--- config.mk ---
export PLATFORM = ihp-sg13g2
export DESIGN_NAME = mem_port_arbiter
export DESIGN_NICKNAME = d
export VERILOG_FILES = /design/src/rtl/core_pkg.sv /design/src/rtl/mem_arb_timeout.sv /design/src/rtl/mem_port_arbiter.sv
export SDC_FILE = /design/constraint.sdc
export NUM_CORES = 1
export LEC_CHECK = 0
export BUFFER_PORTS_ARGS = -buffer_cell sg13g2_buf_2
export CORE_MARGIN = 22
export CORE_UTILIZATION = 54
export CTS_CLUSTER_SIZE = 7
export DETAILED_ROUTE_END_ITERATION = 8
export MAX_ROUTING_LAYER = Metal4
export PLACE_DENSITY = 0.85
export SLEW_MARGIN = 10
export SYNTH_ARGS = -nofsm -noshare
export SYNTH_HDL_FRONTEND = slang
export SYNTH_HIERARCHICAL = 1
export SYNTH_SLANG_ARGS = --single-unit
--- constraint.sdc ---
create_clock -name clock -period 2.6 [get_ports clock]
set_clock_uncertainty 0.15 [all_clocks]
set_input_delay 0.78 -clock clock [delete_from_list [all_inputs] [get_ports clock]]
set_output_delay 0.78 -clock clock [all_outputs]
set_load 0.02 [all_outputs]
--- src/rtl/core_pkg.sv ---
// Shared types and default widths for the core's memory-side blocks.
package core_pkg;

    localparam int DEF_ADDR_W         = 32;
    localparam int DEF_DATA_W         = 32;
    localparam int DEF_TIMEOUT_CYCLES = 255;

    typedef enum logic [1:0] {
        IDLE,
        REQ,
        RSP
    } arb_state_t;

    typedef enum logic {
        OWN_IF,
        OWN_D
    } owner_t;

endpackage

--- src/rtl/mem_arb_timeout.sv ---
// Response-wait counter: clear/load/increment, saturating at MAX_COUNT.
// expired flags the counting cycle whose increment reaches MAX_COUNT.
module mem_arb_timeout #(
    parameter int MAX_COUNT = 255
) (
    input  logic                           clock,
    input  logic                           reset,
    input  logic                           clear,
    input  logic                           enable,
    input  logic                           load,
    input  logic [$clog2(MAX_COUNT+1)-1:0] load_value,
    output logic                           expired
);

    localparam int CW = $clog2(MAX_COUNT + 1);

    logic [CW-1:0] count;

    always_ff @(posedge clock or negedge reset) begin
        if (!reset) begin
            count <= '0;
        end else if (clear) begin
            count <= '0;
        end else if (load) begin
            count <= load_value;
        end else if (enable && (count != CW'(MAX_COUNT))) begin
            count <= count + 1'b1;
        end
    end

    assign expired = enable && (count == CW'(MAX_COUNT - 1));

endmodule

--- src/rtl/mem_port_arbiter.sv ---
// Shares one memory port between fetch (IF) and load/store (D), one transaction at a time.
// Build option MEM_ARB_ROUND_ROBIN_EN: alternate grants under contention instead of D-first.
//
//   state | meaning
//   IDLE  | no transaction; granted requester sees ready
//   REQ   | mem_req_valid held with latched fields until mem_req_ready
//   RSP   | waiting for mem_rsp_valid, bounded by the timeout counter
module mem_port_arbiter
    import core_pkg::*;
#(
    parameter int ADDR_W         = DEF_ADDR_W,
    parameter int DATA_W         = DEF_DATA_W,
    parameter int TIMEOUT_CYCLES = DEF_TIMEOUT_CYCLES
) (
    input  logic                clock,
    input  logic                reset,
    input  logic                if_req_valid,
    input  logic [ADDR_W-1:0]   if_req_addr,
    output logic                if_req_ready,
    output logic                if_rsp_valid,
    output logic [DATA_W-1:0]   if_rsp_data,
    input  logic                d_req_valid,
    input  logic [ADDR_W-1:0]   d_req_addr,
    input  logic                d_req_we,
    input  logic [DATA_W-1:0]   d_req_wdata,
    input  logic [DATA_W/8-1:0] d_req_be,
    output logic                d_req_ready,
    output logic                d_rsp_valid,
    output logic [DATA_W-1:0]   d_rsp_data,
    output logic                mem_req_valid,
    output logic [ADDR_W-1:0]   mem_req_addr,
    output logic                mem_req_we,
    output logic [DATA_W-1:0]   mem_req_wdata,
    output logic [DATA_W/8-1:0] mem_req_be,
    input  logic                mem_req_ready,
    input  logic                mem_rsp_valid,
    input  logic [DATA_W-1:0]   mem_rsp_data,
    output logic                timeout_err
);

    localparam int CW = $clog2(TIMEOUT_CYCLES + 1);

    arb_state_t        state, state_nxt;
    owner_t            owner;
    logic              grant_d, grant_if, accept;
    logic              tmo_clear, tmo_en, tmo_expired, finish;
    logic [DATA_W-1:0] rsp_fill;

`ifdef MEM_ARB_ROUND_ROBIN_EN
    owner_t last_grant;

    always_comb begin
        grant_d  = d_req_valid;
        grant_if = if_req_valid && !d_req_valid;
        if (d_req_valid && if_req_valid) begin
            grant_d  = (last_grant == OWN_IF);
            grant_if = (last_grant == OWN_D);
        end
    end

    always_ff @(posedge clock or negedge reset) begin
        if (!reset) begin
            last_grant <= OWN_IF;
        end else if (accept) begin
            last_grant <= grant_d ? OWN_D : OWN_IF;
        end
    end
`else
    always_comb begin
        grant_d  = d_req_valid;
        grant_if = if_req_valid && !d_req_valid;
    end
`endif

    // Readies are forced low while reset is held so every output reads 0 in reset.
    assign accept       = (state == IDLE) && (grant_d || grant_if);
    assign d_req_ready  = reset && (state == IDLE) && grant_d;
    assign if_req_ready = reset && (state == IDLE) && grant_if;

    assign tmo_clear = (state == REQ) && mem_req_ready;
    assign tmo_en    = (state == RSP);
    assign finish    = (state == RSP) && (mem_rsp_valid || tmo_expired);
    assign rsp_fill  = (mem_rsp_valid && !mem_req_we) ? mem_rsp_data : '0;

    mem_arb_timeout #(
        .MAX_COUNT (TIMEOUT_CYCLES)
    ) u_timeout (
        .clock      (clock),
        .reset      (reset),
        .clear      (tmo_clear),
        .enable     (tmo_en),
        .load       (1'b0),
        .load_value ({CW{1'b0}}),
        .expired    (tmo_expired)
    );

    always_ff @(posedge clock or negedge reset) begin
        if (!reset) begin
            state <= IDLE;
        end else begin
            state <= state_nxt;
        end
    end

    always_comb begin
        state_nxt = state;
        case (state)
            IDLE:    if (accept)        state_nxt = REQ;
            REQ:     if (mem_req_ready) state_nxt = RSP;
            RSP:     if (finish)        state_nxt = IDLE;
            default:                    state_nxt = IDLE;
        endcase
    end

    always_ff @(posedge clock or negedge reset) begin
        if (!reset) begin
            owner         <= OWN_IF;
            mem_req_valid <= 1'b0;
            mem_req_addr  <= '0;
            mem_req_we    <= 1'b0;
            mem_req_wdata <= '0;
            mem_req_be    <= '0;
            if_rsp_valid  <= 1'b0;
            if_rsp_data   <= '0;
            d_rsp_valid   <= 1'b0;
            d_rsp_data    <= '0;
            timeout_err   <= 1'b0;
        end else begin
            if_rsp_valid <= 1'b0;
            d_rsp_valid  <= 1'b0;
            timeout_err  <= 1'b0;
            if (accept) begin
                mem_req_valid <= 1'b1;
                owner         <= grant_d ? OWN_D : OWN_IF;
                mem_req_addr  <= grant_d ? d_req_addr : if_req_addr;
                mem_req_we    <= grant_d && d_req_we;
                mem_req_wdata <= grant_d ? d_req_wdata : '0;
                mem_req_be    <= grant_d ? d_req_be : '1;
            end
            if (tmo_clear) begin
                mem_req_valid <= 1'b0;
            end
            // A response in the expiring cycle takes precedence over the abort.
            if (finish) begin
                timeout_err <= !mem_rsp_valid;
                if (owner == OWN_D) begin
                    d_rsp_valid <= 1'b1;
                    d_rsp_data  <= rsp_fill;
                end else begin
                    if_rsp_valid <= 1'b1;
                    if_rsp_data  <= rsp_fill;
                end
            end
        end
    end

endmodule
--- ihp-sg13g2_excerpts/config.mk ---
# Some lines of ihp-sg13g2/config.mk
# The design's config.mk overrides what is set with ?=.
export DONT_USE_CELLS += \
sg13g2_lgcp_1 \
sg13g2_sighold \
sg13g2_slgcp_1 \
sg13g2_dfrbp_2
export MIN_ROUTING_LAYER    ?= Metal2
export MAX_ROUTING_LAYER    ?= Metal5
--- ihp-sg13g2_excerpts/tech.lef ---
# Some lines of ihp-sg13g2/lef/sg13g2_tech.lef
LAYER Metal1
  TYPE ROUTING ;
  DIRECTION HORIZONTAL ;
  PITCH 0.42 ;
  WIDTH 0.16 ;
END Metal1
LAYER Metal2
  TYPE ROUTING ;
  DIRECTION VERTICAL ;
  PITCH 0.48 ;
  WIDTH 0.20 ;
END Metal2
LAYER Metal3
  TYPE ROUTING ;
  DIRECTION HORIZONTAL ;
  PITCH 0.42 ;
  WIDTH 0.20 ;
END Metal3
LAYER Metal4
  TYPE ROUTING ;
  DIRECTION VERTICAL ;
  PITCH 0.48 ;
  WIDTH 0.20 ;
END Metal4
LAYER Metal5
  TYPE ROUTING ;
  DIRECTION HORIZONTAL ;
  PITCH 0.42 ;
  WIDTH 0.20 ;
END Metal5
# Some lines of ihp-sg13g2/lef/sg13g2_stdcell.lef
SITE CoreSite
  CLASS CORE ;
  SIZE 0.48 BY 3.78 ;
END CoreSite
--- ihp-sg13g2_excerpts/setRC.tcl ---
# Some lines of ihp-sg13g2/setRC.tcl
# Resistance in kohm and capacitance in pF, per um of wire. Final timing uses extracted values instead.
set_layer_rc -layer Metal2 -resistance 2.53519E-03 -capacitance 1.69121E-04
set_layer_rc -layer Metal3 -resistance 1.54329E-03 -capacitance 1.82832E-04
set_layer_rc -layer Metal4 -resistance 6.31424E-04 -capacitance 1.66454E-04
set_layer_rc -layer Metal5 -resistance 6.84051E-04 -capacitance 8.57431E-05
set_wire_rc -signal -resistance 2.07259E-03 -capacitance 1.73072E-04
set_wire_rc -clock -resistance 2.48603E-03 -capacitance 1.44812E-04
--- ihp-sg13g2_excerpts/cells.lib ---
/* Parts of the Liberty data used for synthesis and timing (excerpt, values as in the source).
   Cells: for some kinds of gate, the type with the most instances after synthesis of run 1. It also
   covers part of the worst setup path after layout of run 1. Delay tables are given for some arcs
   of that path, cut to the rows and columns near its slews and loads. Everything else is left out.
   */
/* ihp-sg13g2/lib/sg13g2_stdcell_typ_1p20V_25C.lib */
library (sg13g2_stdcell_typ_1p20V_25C) {
  delay_model : table_lookup;
  capacitive_load_unit (1,pf);
  leakage_power_unit : "1pW";
  time_unit : "1ns";
  voltage_unit : "1V";
  nom_temperature : 25;
  nom_voltage : 1.2;
  operating_conditions (sg13g2_stdcell_typ_1p20V_25C) {
    process : 1;
    temperature : 25;
    voltage : 1.2;
  }
  lu_table_template (TIMING_DELAY_7x7ds1) {
    variable_1 : input_net_transition;
    variable_2 : total_output_net_capacitance;
  }
  cell (sg13g2_and2_1) {
    area : 9.072;
    pin (X) {
      direction : "output";
      function : "(A*B)";
      max_capacitance : 0.3;
      timing () {
        related_pin : "A";
        timing_sense : positive_unate;
        timing_type : combinational;
        cell_rise (TIMING_DELAY_7x7ds1) {
          index_1 ("0.0186, 0.0966, 0.174");
          index_2 ("0.039, 0.0648");
          values ( \
            "0.178785, 0.250414", \
            "0.211872, 0.283658", \
            "0.234048, 0.305842" \
          );
        }
      }
      timing () {
        related_pin : "B";
        timing_sense : positive_unate;
        timing_type : combinational;
        cell_rise (TIMING_DELAY_7x7ds1) {
          index_1 ("0.0966, 0.174");
          index_2 ("0.001, 0.0234");
          values ( \
            "0.101782, 0.171414", \
            "0.12286, 0.19369" \
          );
        }
      }
    }
    pin (A) {
      direction : "input";
      capacitance : 0.00254256;
    }
    pin (B) {
      direction : "input";
      capacitance : 0.00253612;
    }
  }
  cell (sg13g2_buf_2) {
    area : 9.072;
    pin (X) {
      direction : "output";
      function : "A";
      max_capacitance : 0.6;
      timing () {
        related_pin : "A";
        timing_sense : positive_unate;
        timing_type : combinational;
        cell_rise (TIMING_DELAY_7x7ds1) {
          index_1 ("0.0186, 0.0966");
          index_2 ("0.001, 0.0468");
          values ( \
            "0.0560683, 0.126202", \
            "0.0935084, 0.164723" \
          );
        }
      }
    }
    pin (A) {
      direction : "input";
      capacitance : 0.00261926;
    }
  }
  cell (sg13g2_dfrbpq_1) {
    area : 48.9888;
    cell_leakage_power : 510.516;
    pin (Q) {
      direction : "output";
      function : "IQ";
      max_capacitance : 0.3;
    }
    pin (CLK) {
      direction : "input";
      capacitance : 0.00276968;
    }
    pin (D) {
      direction : "input";
      capacitance : 0.00141962;
    }
    pin (RESET_B) {
      direction : "input";
      capacitance : 0.00508666;
    }
    ff (IQ,IQN) {
      clear : "RESET_B'";
      clocked_on : "CLK";
      next_state : "D";
    }
  }
  cell (sg13g2_inv_1) {
    area : 5.4432;
    cell_leakage_power : 63.0032;
    pin (Y) {
      direction : "output";
      function : "!(A)";
      max_capacitance : 0.3;
    }
    pin (A) {
      direction : "input";
      capacitance : 0.00286745;
    }
  }
  cell (sg13g2_mux2_1) {
    area : 18.144;
    cell_leakage_power : 246.339;
    pin (X) {
      direction : "output";
      function : "(!S*A0)+(S*A1)";
      max_capacitance : 0.3;
    }
    pin (A0) {
      direction : "input";
      capacitance : 0.00278055;
    }
    pin (A1) {
      direction : "input";
      capacitance : 0.00288461;
    }
    pin (S) {
      direction : "input";
      capacitance : 0.00505031;
    }
  }
  cell (sg13g2_nand3_1) {
    area : 9.072;
    cell_leakage_power : 87.1848;
    pin (Y) {
      direction : "output";
      function : "!(A*B*C)";
      max_capacitance : 0.3;
    }
    pin (A) {
      direction : "input";
      capacitance : 0.00287977;
    }
    pin (B) {
      direction : "input";
      capacitance : 0.00300949;
    }
    pin (C) {
      direction : "input";
      capacitance : 0.00297917;
    }
  }
  cell (sg13g2_o21ai_1) {
    area : 9.072;
    cell_leakage_power : 126.64;
    pin (Y) {
      direction : "output";
      function : "!((A1+A2)*B1)";
      max_capacitance : 0.3;
    }
    pin (A1) {
      direction : "input";
      capacitance : 0.00337155;
    }
    pin (A2) {
      direction : "input";
      capacitance : 0.0033406;
    }
    pin (B1) {
      direction : "input";
      capacitance : 0.00320963;
    }
  }
}
Cells and area after synthesis of run 1, for the excerpt's cell types
Cells by type
  dfrbpq_1: number 148, total area 7250.3 um2
  mux2_1: number 128, total area 2322.4 um2
  inv_1: number 51, total area 277.6 um2
  o21ai_1: number 36, total area 326.6 um2
  nand3_1: number 35, total area 317.5 um2
  and2_1: number 34, total area 308.4 um2
  buf_2: number 3, total area 27.2 um2
  other types (26): number 98, total area 1273.6 um2
  all cells: number 533, total area 12103.7 um2

Worst setup path after layout of run 1, arc by arc
With extracted wires. A load is pins plus wire; the timer also models wire resistance, so a delay can differ from the table's value at that load.
Start of the path
  kind: input -> output
  input arrival: 0.7800 ns
Arc by arc
  buf_2: pins A->X, edges rise->rise, wire delay to the input 0.0001 ns, input slew 0.0001 ns, fanout 3, load capacitance 0.0162 pF, cell delay 0.0703 ns
  and2_1: pins A->X, edges rise->rise, wire delay to the input 0.0003 ns, input slew 0.0425 ns, fanout 6, load capacitance 0.0397 pF, cell delay 0.1904 ns
  and2_1: pins B->X, edges rise->rise, wire delay to the input 0.0001 ns, input slew 0.1678 ns, fanout 1, load capacitance 0.0039 pF, cell delay 0.1304 ns
  buf_2: pins A->X, edges rise->rise, wire delay to the input 0.0000 ns, input slew 0.0328 ns, fanout 1, load capacitance 0.0257 pF, cell delay 0.1006 ns
At the end point
  data arrival time: 1.2726 ns
  data required time: 1.6700 ns
  path slack: 0.3974 ns

==> results of run 1 <==
## area by class of cell
cell class / count / area, µm² / share of cell area
Clock inverter: 12 / 65.3 / 0.00404
Clock buffer: 49 / 1500 / 0.0931
Tie cell: 10 / 72.6 / 0.00449
Multi-Input combinational cell: 298 / 3980 / 0.246
Sequential cell: 148 / 7250 / 0.449
Inverter: 51 / 278 / 0.0172
Timing Repair Buffer: 344 / 3010 / 0.186
## power by group
group | internal [mW] | switching (mW)
Combinational | 1.15 | 1.38
Clock | 1.84 | 0.788
Sequential | 4.36 | 0.357
## metal layers
metal	vias up	GRT usage	wire length, µm
Metal4	0	0.00328	1000
Metal1	2696	-	-
Metal5	-	-	0
Metal2	2498	0.308	18000
Metal3	131	0.137	11000
## placed cells by master, fill, tap and decap left out, types with 5 or more instances in the layout
cell | synthesis | layout
buf_16 | 2 | 16
o21ai_1 | 36 | 36
buf_1 | 11 | 61
dfrbpq_1 | 148 | 148
tielo | 1 | 10
nor2_1 | 8 | 8
buf_8 | 13 | 33
buf_2 | 3 | 283
mux2_1 | 128 | 128
a21oi_1 | 6 | 6
nand3_1 | 35 | 35
nor2b_1 | 5 | 5
inv_1 | 51 | 63
nor3_1 | 5 | 5
and2_1 | 34 | 34
and4_1 | 5 | 5
## kinds of logic (layout without fill, tap and decap cells)
family,count (synthesis),in the layout,synth area share
flops,148,148,0.599
mux,128,128,0.192
simple gates,118,118,0.0950
buf+inv,86,456,0.0718
compound gates,52,52,0.0417
other cells,1,10,0.000600
## state kept, by name (all words and copies together), names as in the netlist
name and cells:
owner 1, mem_req_we 1, mem_req_wdata 32, mem_req_addr 32
if_rsp_data 32, state 2, if_rsp_valid 1, d_rsp_data 32
u_timeout/count 8, timeout_err 1, mem_req_valid 1, mem_req_be 4
d_rsp_valid 1
## through the flow
stage / instances / hold WS [ns] / total power [mW] / area, µm²
final: 912 / 0.144 / 9.87 / 16200
after CTS: 912 / 0.143 / 9.93 / 16200
after global placement: 850 / 0.128 / 7.17 / 14600
after global routing: 912 / 0.155 / 10.3 / 16200
after floorplan: 542 / 0.155 / 6.28 / 12200
after detailed placement: 851 / 0.134 / 7.27 / 14600
## worst min path at each step
stage,startpoint,end,slack (ns),cells after the start
2_1_floorplan,state[0],state[0],0.16,2
3_3_place_gp,mem_req_be[3],mem_req_be[3],0.13,2
3_5_place_dp,mem_req_be[1],mem_req_be[1],0.13,2
6_report,mem_req_be[0],mem_req_be[0],0.14,2
5_1_grt,mem_req_be[1],mem_req_be[1],0.15,2
4_1_cts,mem_req_be[1],mem_req_be[1],0.14,2
## critical path: cells and delay by family
family | cells | cell delay, ns
buf+inv | 2 | 0.17
simple gates | 2 | 0.32
==> metrics, run 1 <==
Max clock buf depth 3; critical path capture point type output pin; Critical Path Start d_req_valid; number of port buffers 277; CP endpoint d_req_ready; DRC 0; die width 194 µm; power per cell area 611 nW/µm²; initial antenna violation count 0; ratio of cells with drive above 1 in the final layout 0.370; Skew-Pair Late Insertion Delay 0.36 ns; diode count 0; CTS clk-pin slew, worst paths 0.02 ns; CTS tree built; grt ovf 0; first-pass GRT wire length 44100 µm; synthesized area 12100 µm²; postcts setup bufs 0; slowest stage delay, CP 0.19 ns; gpl congestion 0.747; top cells by area, synth dfrbpq_1, mux2_1, o21ai_1; Fin. Hold Viols 0; largest area contributor in the netlist dfrbpq_1; CTS Buf Count 49; reg-to-reg slack, setup 0.63 ns; GRT Util Overall 0.148; area delta synth->final 33.5%; FF-to-FF End d_rsp_data[18]; WL final 30100 µm; CTS Hold Bufs 0; Worst Max-Slew Pin Slew 0.387 ns; WS Path Type input pin to output pin; clk root buf buf_8; core footprint 22000 µm²; Setup TNS Final 0 ns; Post-Synthesis Cells 533; Yosys reg bits 148; max-fanout violation count 1; Final WS setup 0.397 ns; Post-DRT Antenna Nets 0; Worst Hold Class flop to flop; Synth cell types 33; pins over their slew limit 0; number of max-cap violations 0; top cells by count, synth dfrbpq_1, mux2_1, inv_1; post-CTS sizing 0; Worst R2R Start state[0]; dominant synthesized flop cell dfrbpq_1; failing checks fanout limit; CP Max Fanout 6; CP Launch Type input pin; RSZ-0062 raised after global routing false; data required time of the worst path 1.67 ns; CTS sink count 148; most common cell in the synthesized netlist dfrbpq_1; Max Clk Rate 454 MHz; vias per std cell 5.84; # setup viols final 0; critical path, cell by cell buf_2 -> and2_1 -> and2_1 -> buf_2; Final Core Density 0.734; pre-CTS setup slack 0.269 ns; Vert. Die Dim 194 µm; Synth top area share 0.599; num ports 278; Rel. slew slack 0.846; largest net degree at the start of global routing 20; Net count, final 1041; Tcrit/Tclk final 0.847; minimum clock period 2.20 ns; WP data arrival 1.27 ns; Initial DRC Count 309; vias in the first global route 5549; DR vias 5325; WL per Instance 33.0 µm; syn_area_per_cell 22.7 µm²; Well Taps 0; Synth Warn # 4; number of fill cells 901; sequential area share after synthesis 0.599; status finished, violations left; Worst R2R Path Depth 9; peak supply drop 0.00738 V; Slowest cell on crit path and2_1; Starting Density 0.550; Pleak 513 nW; First-pass DRT Iterations 4; # H-tree levels 5; row count 39; Die Footprint 37500 µm²; Post-DP HPWL 24100 µm
No activity file was read; power rests on OpenSTA's default activity.
==> run 2: changes to the inputs <==
Settings changed: CORE_UTILIZATION 54 to 45, PLACE_DENSITY 0.85 to 0.75.
Clock period 2.6 ns to 1.9 ns, I/O delays scaled along.
==> run 2 against run 1 <==
  * Setup slack got worse by 0.20 ns
  * Total power rose by 36%
  * The flow still finishes with violations (fanout limit)
  * Hold slack got worse by 0.013 ns
  * Sequential share of layout area fell by 0.50 points
  * Critical path type is now flop to output pin
  * Final cell count rose by 1.6%
  * Core utilization fell by 12 points
  * Clock power rose by 36%
  * Critical path depth did not move
  * Non-clock buffer count rose by 15
  * Via count fell by 5.0%
  * Register-to-register slack got worse by 0.38 ns
  * Design area rose by 1.1%
==> metrics, run 2 (synthesis gave the netlist of run 1 again) <==
total power 13.5 mW (+36%); CTS Hold Bufs 0 (unchanged); number of port buffers 277 (unchanged); max-fanout violation count 1 (unchanged); hold depth 2 (unchanged); CTS tree built; most frequent cells in the layout buf_2, dfrbpq_1, mux2_1, buf_1, inv_1; Pleak 784 nW (+53%); grt ovf 0 (unchanged); pre-CTS setup slack 0.155 ns (-0.114 ns); WP data arrival 0.99 ns (-0.28 ns); area delta synth->final 35.0%; vias in the first global route 5458 (-1.6%); Metal2 Routed Length 16700 µm (-7.5%); CTS Buf Count 49 (unchanged); GR Util Metal4 0 (-0.00328); minimum clock period 1.71 ns; WL final 28000 µm (-6.9%); combinational power share 0.259 (+0.002); First-pass DRT Iterations 4 (unchanged); postcts setup bufs 0 (unchanged); # setup viols final 0 (unchanged); Worst Max-Slew Pin Slew 0.253 ns (-0.134 ns); Setup TNS Final 0 ns (unchanged); Hold Path Sink mem_req_be[1]; Most Crowded Layer GR Metal2; Sw Share 0.249 (-0.00718); Clk pwr share 0.266 (about the same); initial antenna violation count 0 (unchanged); WL per Instance 30.2 µm (-8.4%); largest net degree at the start of global routing 20 (unchanged); diode count 0 (unchanged); row count 43 (+10%); Max clock buf depth 3 (unchanged); Final Cell Area 16300 µm² (+1.1%); reg-to-reg slack, setup 0.25 ns (-0.38 ns); critical path capture point type output pin; CTS sink count 148 (unchanged); GR Util Metal2 0.231 (-0.0777); vias per std cell 5.46 (-6.5%); Worst Hold Class flop to flop; Worst R2R Path Depth 8 (-1); DR vias 5060 (-5.0%); Final WS setup 0.195 ns (-0.203 ns); Starting Density 0.455 (-0.0950); Metal3 Usage GRT 0.120 (-0.0168); Die Footprint 43300 µm² (+15%); ratio of cells with drive above 1 in the final layout 0.372 (+0.00265); number of fill cells 1278 (+42%); pins over their slew limit 0 (unchanged); most common cell after layout, fill and taps aside buf_2; Metal4 WL 411 µm (-59%); peak supply drop 0.00763 V (+3.3%); die width 208 µm (+7.4%); area post-placement 14800 µm² (+1.2%); Final Instance Count excl. Fillers 927 (+1.6%); Rel. slew slack 0.899 (+0.0534); Storage cell area 7250 µm² (unchanged); num ports 278 (unchanged); failing checks fanout limit; Sequential Power Share 0.476 (-0.002); power per cell area 823 nW/µm² (+35%); # H-tree levels 5 (unchanged); CTS clk-pin slew, worst paths 0.02 ns (about the same); Metal3 wire length 10900 µm (-1.2%); status finished, violations left; clk root buf buf_8; Well Taps 0 (unchanged); placed cells 866 (+1.8%); Max Clk Rate 586 MHz; DRC 0 (unchanged); beginning of the worst hold path mem_req_be[1]; number of max-cap violations 0 (unchanged); Vert. Die Dim 208 µm (+7.4%); Tcrit/Tclk final 0.897; core footprint 26600 µm² (+21%); Net count, final 1056 (+1.4%); first-pass GRT wire length 40400 µm (-8.4%); Pint 10.1 mW (+38%); CP Launch Type flop; Post-DP HPWL 22900 µm (-5.0%); FF-to-FF End d_rsp_data[7]; gpl congestion 0.698 (-6.6%); Post-DRT Antenna Nets 0 (unchanged); GRT Util Overall 0.117 (-0.0312); Skew-Pair Late Insertion Delay 0.36 ns (about the same); WS Path Type flop to output pin; post-CTS sizing 0 (unchanged); net switching power of the design 3.35 mW (+32%); Initial DRC Count 193 (-38%); Fin. Hold Viols 0 (unchanged); data required time of the worst path 1.18 ns (-0.49 ns); CP Max Fanout 4 (-2); Worst R2R Start u_timeout/count[3]; area of the multi-input gates 3980 µm² (unchanged); RSZ-0062 raised after global routing false
[run 2: metal layers]
layer / vias to the layer above / share of wire
Metal5: - / 0
Metal4: 0 / 0.015
Metal2: 2290 / 0.60
Metal3: 52 / 0.39
Metal1: 2718 / -
[run 2: layout make-up]
cell class	instances	share of cell area
clock buffer	49	0.0921
tie	10	0.00444
sequential	148	0.444
timing repair buffer	359	0.195
clock inverter	12	0.00400
multi-input combinational	298	0.243
inverter	51	0.0170
[run 2: power by group through the flow]
stage | logic (mW) | registers, mW | clock network (mW)
6_report | 3.48 | 6.40 | 3.57
5_1_grt | 3.74 | 6.50 | 3.75
4_1_cts | 3.52 | 6.42 | 3.61
3_5_place_dp | 3.51 | 6.43 | 0
3_3_place_gp | 3.48 | 6.42 | 0
2_1_floorplan | 1.58 | 7.01 | 0
[run 2: how the worst max path moves through the flow]
stage	start	end	slack, ns	cells after the start
after floorplan	d_req_valid	d_req_ready	0.07	5
after global placement	reset	d_rsp_data[31]	0.21	5
after detailed placement	reset	if_rsp_data[15]	0.16	5
after CTS	state[0]	d_req_ready	0.17	4
after global routing	state[0]	d_req_ready	0.11	4
final	state[0]	d_req_ready	0.19	4
[run 2: worst max-delay path, stage by stage, from the launching register on]
cell and delay [ns]:
dfrbpq_1 0.20, nor2_2 0.12, and2_1 0.12, and2_1 0.09, buf_2 0.10
[run 2: per-stage QoR]
step,util,hold slack [ns]
floorplan,-,0.155
global placement,0.555,0.125
detailed placement,0.555,0.128
CTS,0.614,0.136
global route,0.614,0.156
finish,0.614,0.131
==> run 3: changes to the inputs <==
Settings changed: PLACE_DENSITY 0.75 to 0.78.
==> run 3 against run 2 <==
  * Combinational power barely moved
  * Largest cell class unchanged
  * The flow still finishes with violations (fanout limit)
  * Via count rose by 1.6%
  * Sequential share of layout area rose by 0.27 points
  * Final cell count fell by 1.1%
  * Hold slack improved by 0.0019 ns
==> metrics, run 3 (synthesis gave the netlist of run 1 again) <==
pins over their slew limit 0 (unchanged); Initial DRC Count 218 (+13%); postcts setup bufs 0 (unchanged); num ports 278 (unchanged); first-pass GRT wire length 41300 µm (+2.1%); critical path, cell by cell nor2_2 -> and2_1 -> and2_1 -> buf_2; Final Cell Area 16200 µm² (-0.61%); power per cell area 828 nW/µm² (+0.58%); status finished, violations left; failing checks fanout limit; CTS sink count 148 (unchanged); peak supply drop 0.00945 V (+24%); CTS tree built; grt ovf 0 (unchanged); Max Clk Rate 568 MHz (-3.1%); max-fanout violation count 1 (unchanged); Slowest cell on crit path dfrbpq_1; family with the most delay on the worst path simple AND/OR/NAND/NOR gates; Storage cell area 7250 µm² (unchanged); Metal3 Usage GRT 0.125 (+0.00515); CP Max Fanout 5 (+1); GR Util Metal4 0.00104 (+0.00104); DR vias 5139 (+1.6%); Post-DP HPWL 23500 µm (+2.5%); WL final 28900 µm (+3.4%); WL per Instance 31.6 µm (+4.5%); CP Buf/Inv Count 1 (unchanged); minimum clock period 1.76 ns (+0.0545 ns); Fin. Hold Viols 0 (unchanged); core footprint 26600 µm² (unchanged); Rel. slew slack 0.904 (+0.00442); GR Util Metal2 0.234 (+0.00332); RSZ-0062 raised after global routing false; area delta synth->final 34.2%; CTS Buf Count 49 (unchanged); Setup TNS Final 0 ns (unchanged); DRC 0 (unchanged); Die Footprint 43300 µm² (unchanged); Skew-Pair Late Insertion Delay 0.36 ns (about the same); CTS clk-pin slew, worst paths 0.03 ns (about the same); Vert. Die Dim 208 µm (unchanged); Most Crowded Layer GR Metal2; area of the multi-input gates 3980 µm² (unchanged); gpl congestion 0.705 (+1.0%); First-pass DRT Iterations 4 (unchanged); number of port buffers 277 (unchanged); slowest stage delay, CP 0.20 ns (about the same); vias per std cell 5.60 (+2.7%); ratio of cells with drive above 1 in the final layout 0.374 (+0.00188); WP data arrival 1.04 ns (+0.05 ns); Post-DRT Antenna Nets 0 (unchanged); tightest hold margin 0.133 ns (+0.00186 ns); CP Launch Type flop; clk root buf buf_8; most frequent CP cell and2_1; initial antenna violation count 0 (unchanged); Worst Hold Class flop to flop; reg-to-reg slack, setup 0.16 ns (-0.09 ns); net switching power of the design 3.37 mW (+0.58%); vias in the first global route 5405 (-0.97%); WS Path Type flop to output pin; area post-placement 14700 µm² (-0.68%); combinational power share 0.257 (-0.002); Well Taps 0 (unchanged); Pint 10.1 mW (-0.24%); Pleak 783 nW (about the same); Max clock buf depth 3 (unchanged); number of fill cells 1308 (+2.3%); post-CTS sizing 0 (unchanged); data required time of the worst path 1.18 ns (about the same); Starting Density 0.455 (unchanged); # H-tree levels 5 (unchanged); GRT Util Overall 0.120 (+0.00335); # setup viols final 0 (unchanged); Sw Share 0.250 (+0.00154); largest net degree at the start of global routing 20 (unchanged); total power 13.4 mW (about the same); Net count, final 1046 (-0.95%); Sequential Power Share 0.476 (about the same); most frequent cells in the layout buf_2, dfrbpq_1, mux2_1, inv_1, buf_1; row count 43 (unchanged); Clk pwr share 0.267 (about the same); Worst Max-Slew Pin Slew 0.242 ns (-0.0111 ns); CTS Hold Bufs 0 (unchanged); critical path capture point type output pin; most common cell after layout, fill and taps aside buf_2; number of max-cap violations 0 (unchanged); die width 208 µm (unchanged); Tcrit/Tclk final 0.926 (+0.0287); diode count 0 (unchanged); Final Core Density 0.610 (-0.00375)
run 3: path summary, 6_finish.rpt:
| check | to | startpoint | cells after the start |
|---|---|---|---|
| setup / recovery | d_req_ready | state[1] | 4 |
| hold / removal | mem_req_be[2] | mem_req_be[2] | 2 |
| setup reg to reg | d_rsp_data[11] | u_timeout/count[3] | 8 |
| hold reg to reg | mem_req_be[2] | mem_req_be[2] | 2 |
| max in group asynchronous | if_rsp_data[6] | reset | 5 |
| min in group asynchronous | mem_req_valid | reset | 2 |
run 3: area by class of cell:
class / count / area share
Timing Repair Buffer: 349 / 0.190
Sequential cell: 148 / 0.446
Tie cell: 10 / 0.00447
Clock inverter: 12 / 0.00402
Inverter: 51 / 0.0171
Multi-Input combinational cell: 298 / 0.245
Clock buffer: 49 / 0.0926
run 3: worst register-to-register path, stage delays in order (launching register included):
cell and delay, ns:
dfrbpq_1 0.23, and3_1 0.22, nand2_1 0.11, nor3_1 0.13, nor2_1 0.11, nor3_2 0.13, buf_4 0.18, buf_2 0.17
mux2_1 0.20
run 3: power groups by stage:
| stage | clock, mW | combinational, mW | sequential (mW) |
|---|---|---|---|
| 2_1_floorplan | 0 | 1.58 | 7.01 |
| 3_3_place_gp | 0 | 3.44 | 6.42 |
| 3_5_place_dp | 0 | 3.50 | 6.43 |
| 4_1_cts | 3.62 | 3.50 | 6.42 |
| 5_1_grt | 3.78 | 3.71 | 6.51 |
| 6_report | 3.58 | 3.46 | 6.41 |
run 3: metal layers:
layer	up-vias	routed length [µm]	part of all wire
Metal3	70	11500	0.40
Metal1	2694	-	-
Metal4	0	546	0.019
Metal5	-	0	0
Metal2	2375	16800	0.58
run 3: per-stage QoR:
step	instances	setup slack, ns
6_report	917	0.140
5_1_grt	917	0.0250
4_1_cts	917	0.118
3_5_place_dp	856	0.113
3_3_place_gp	856	0.158
2_1_floorplan	542	0.0745
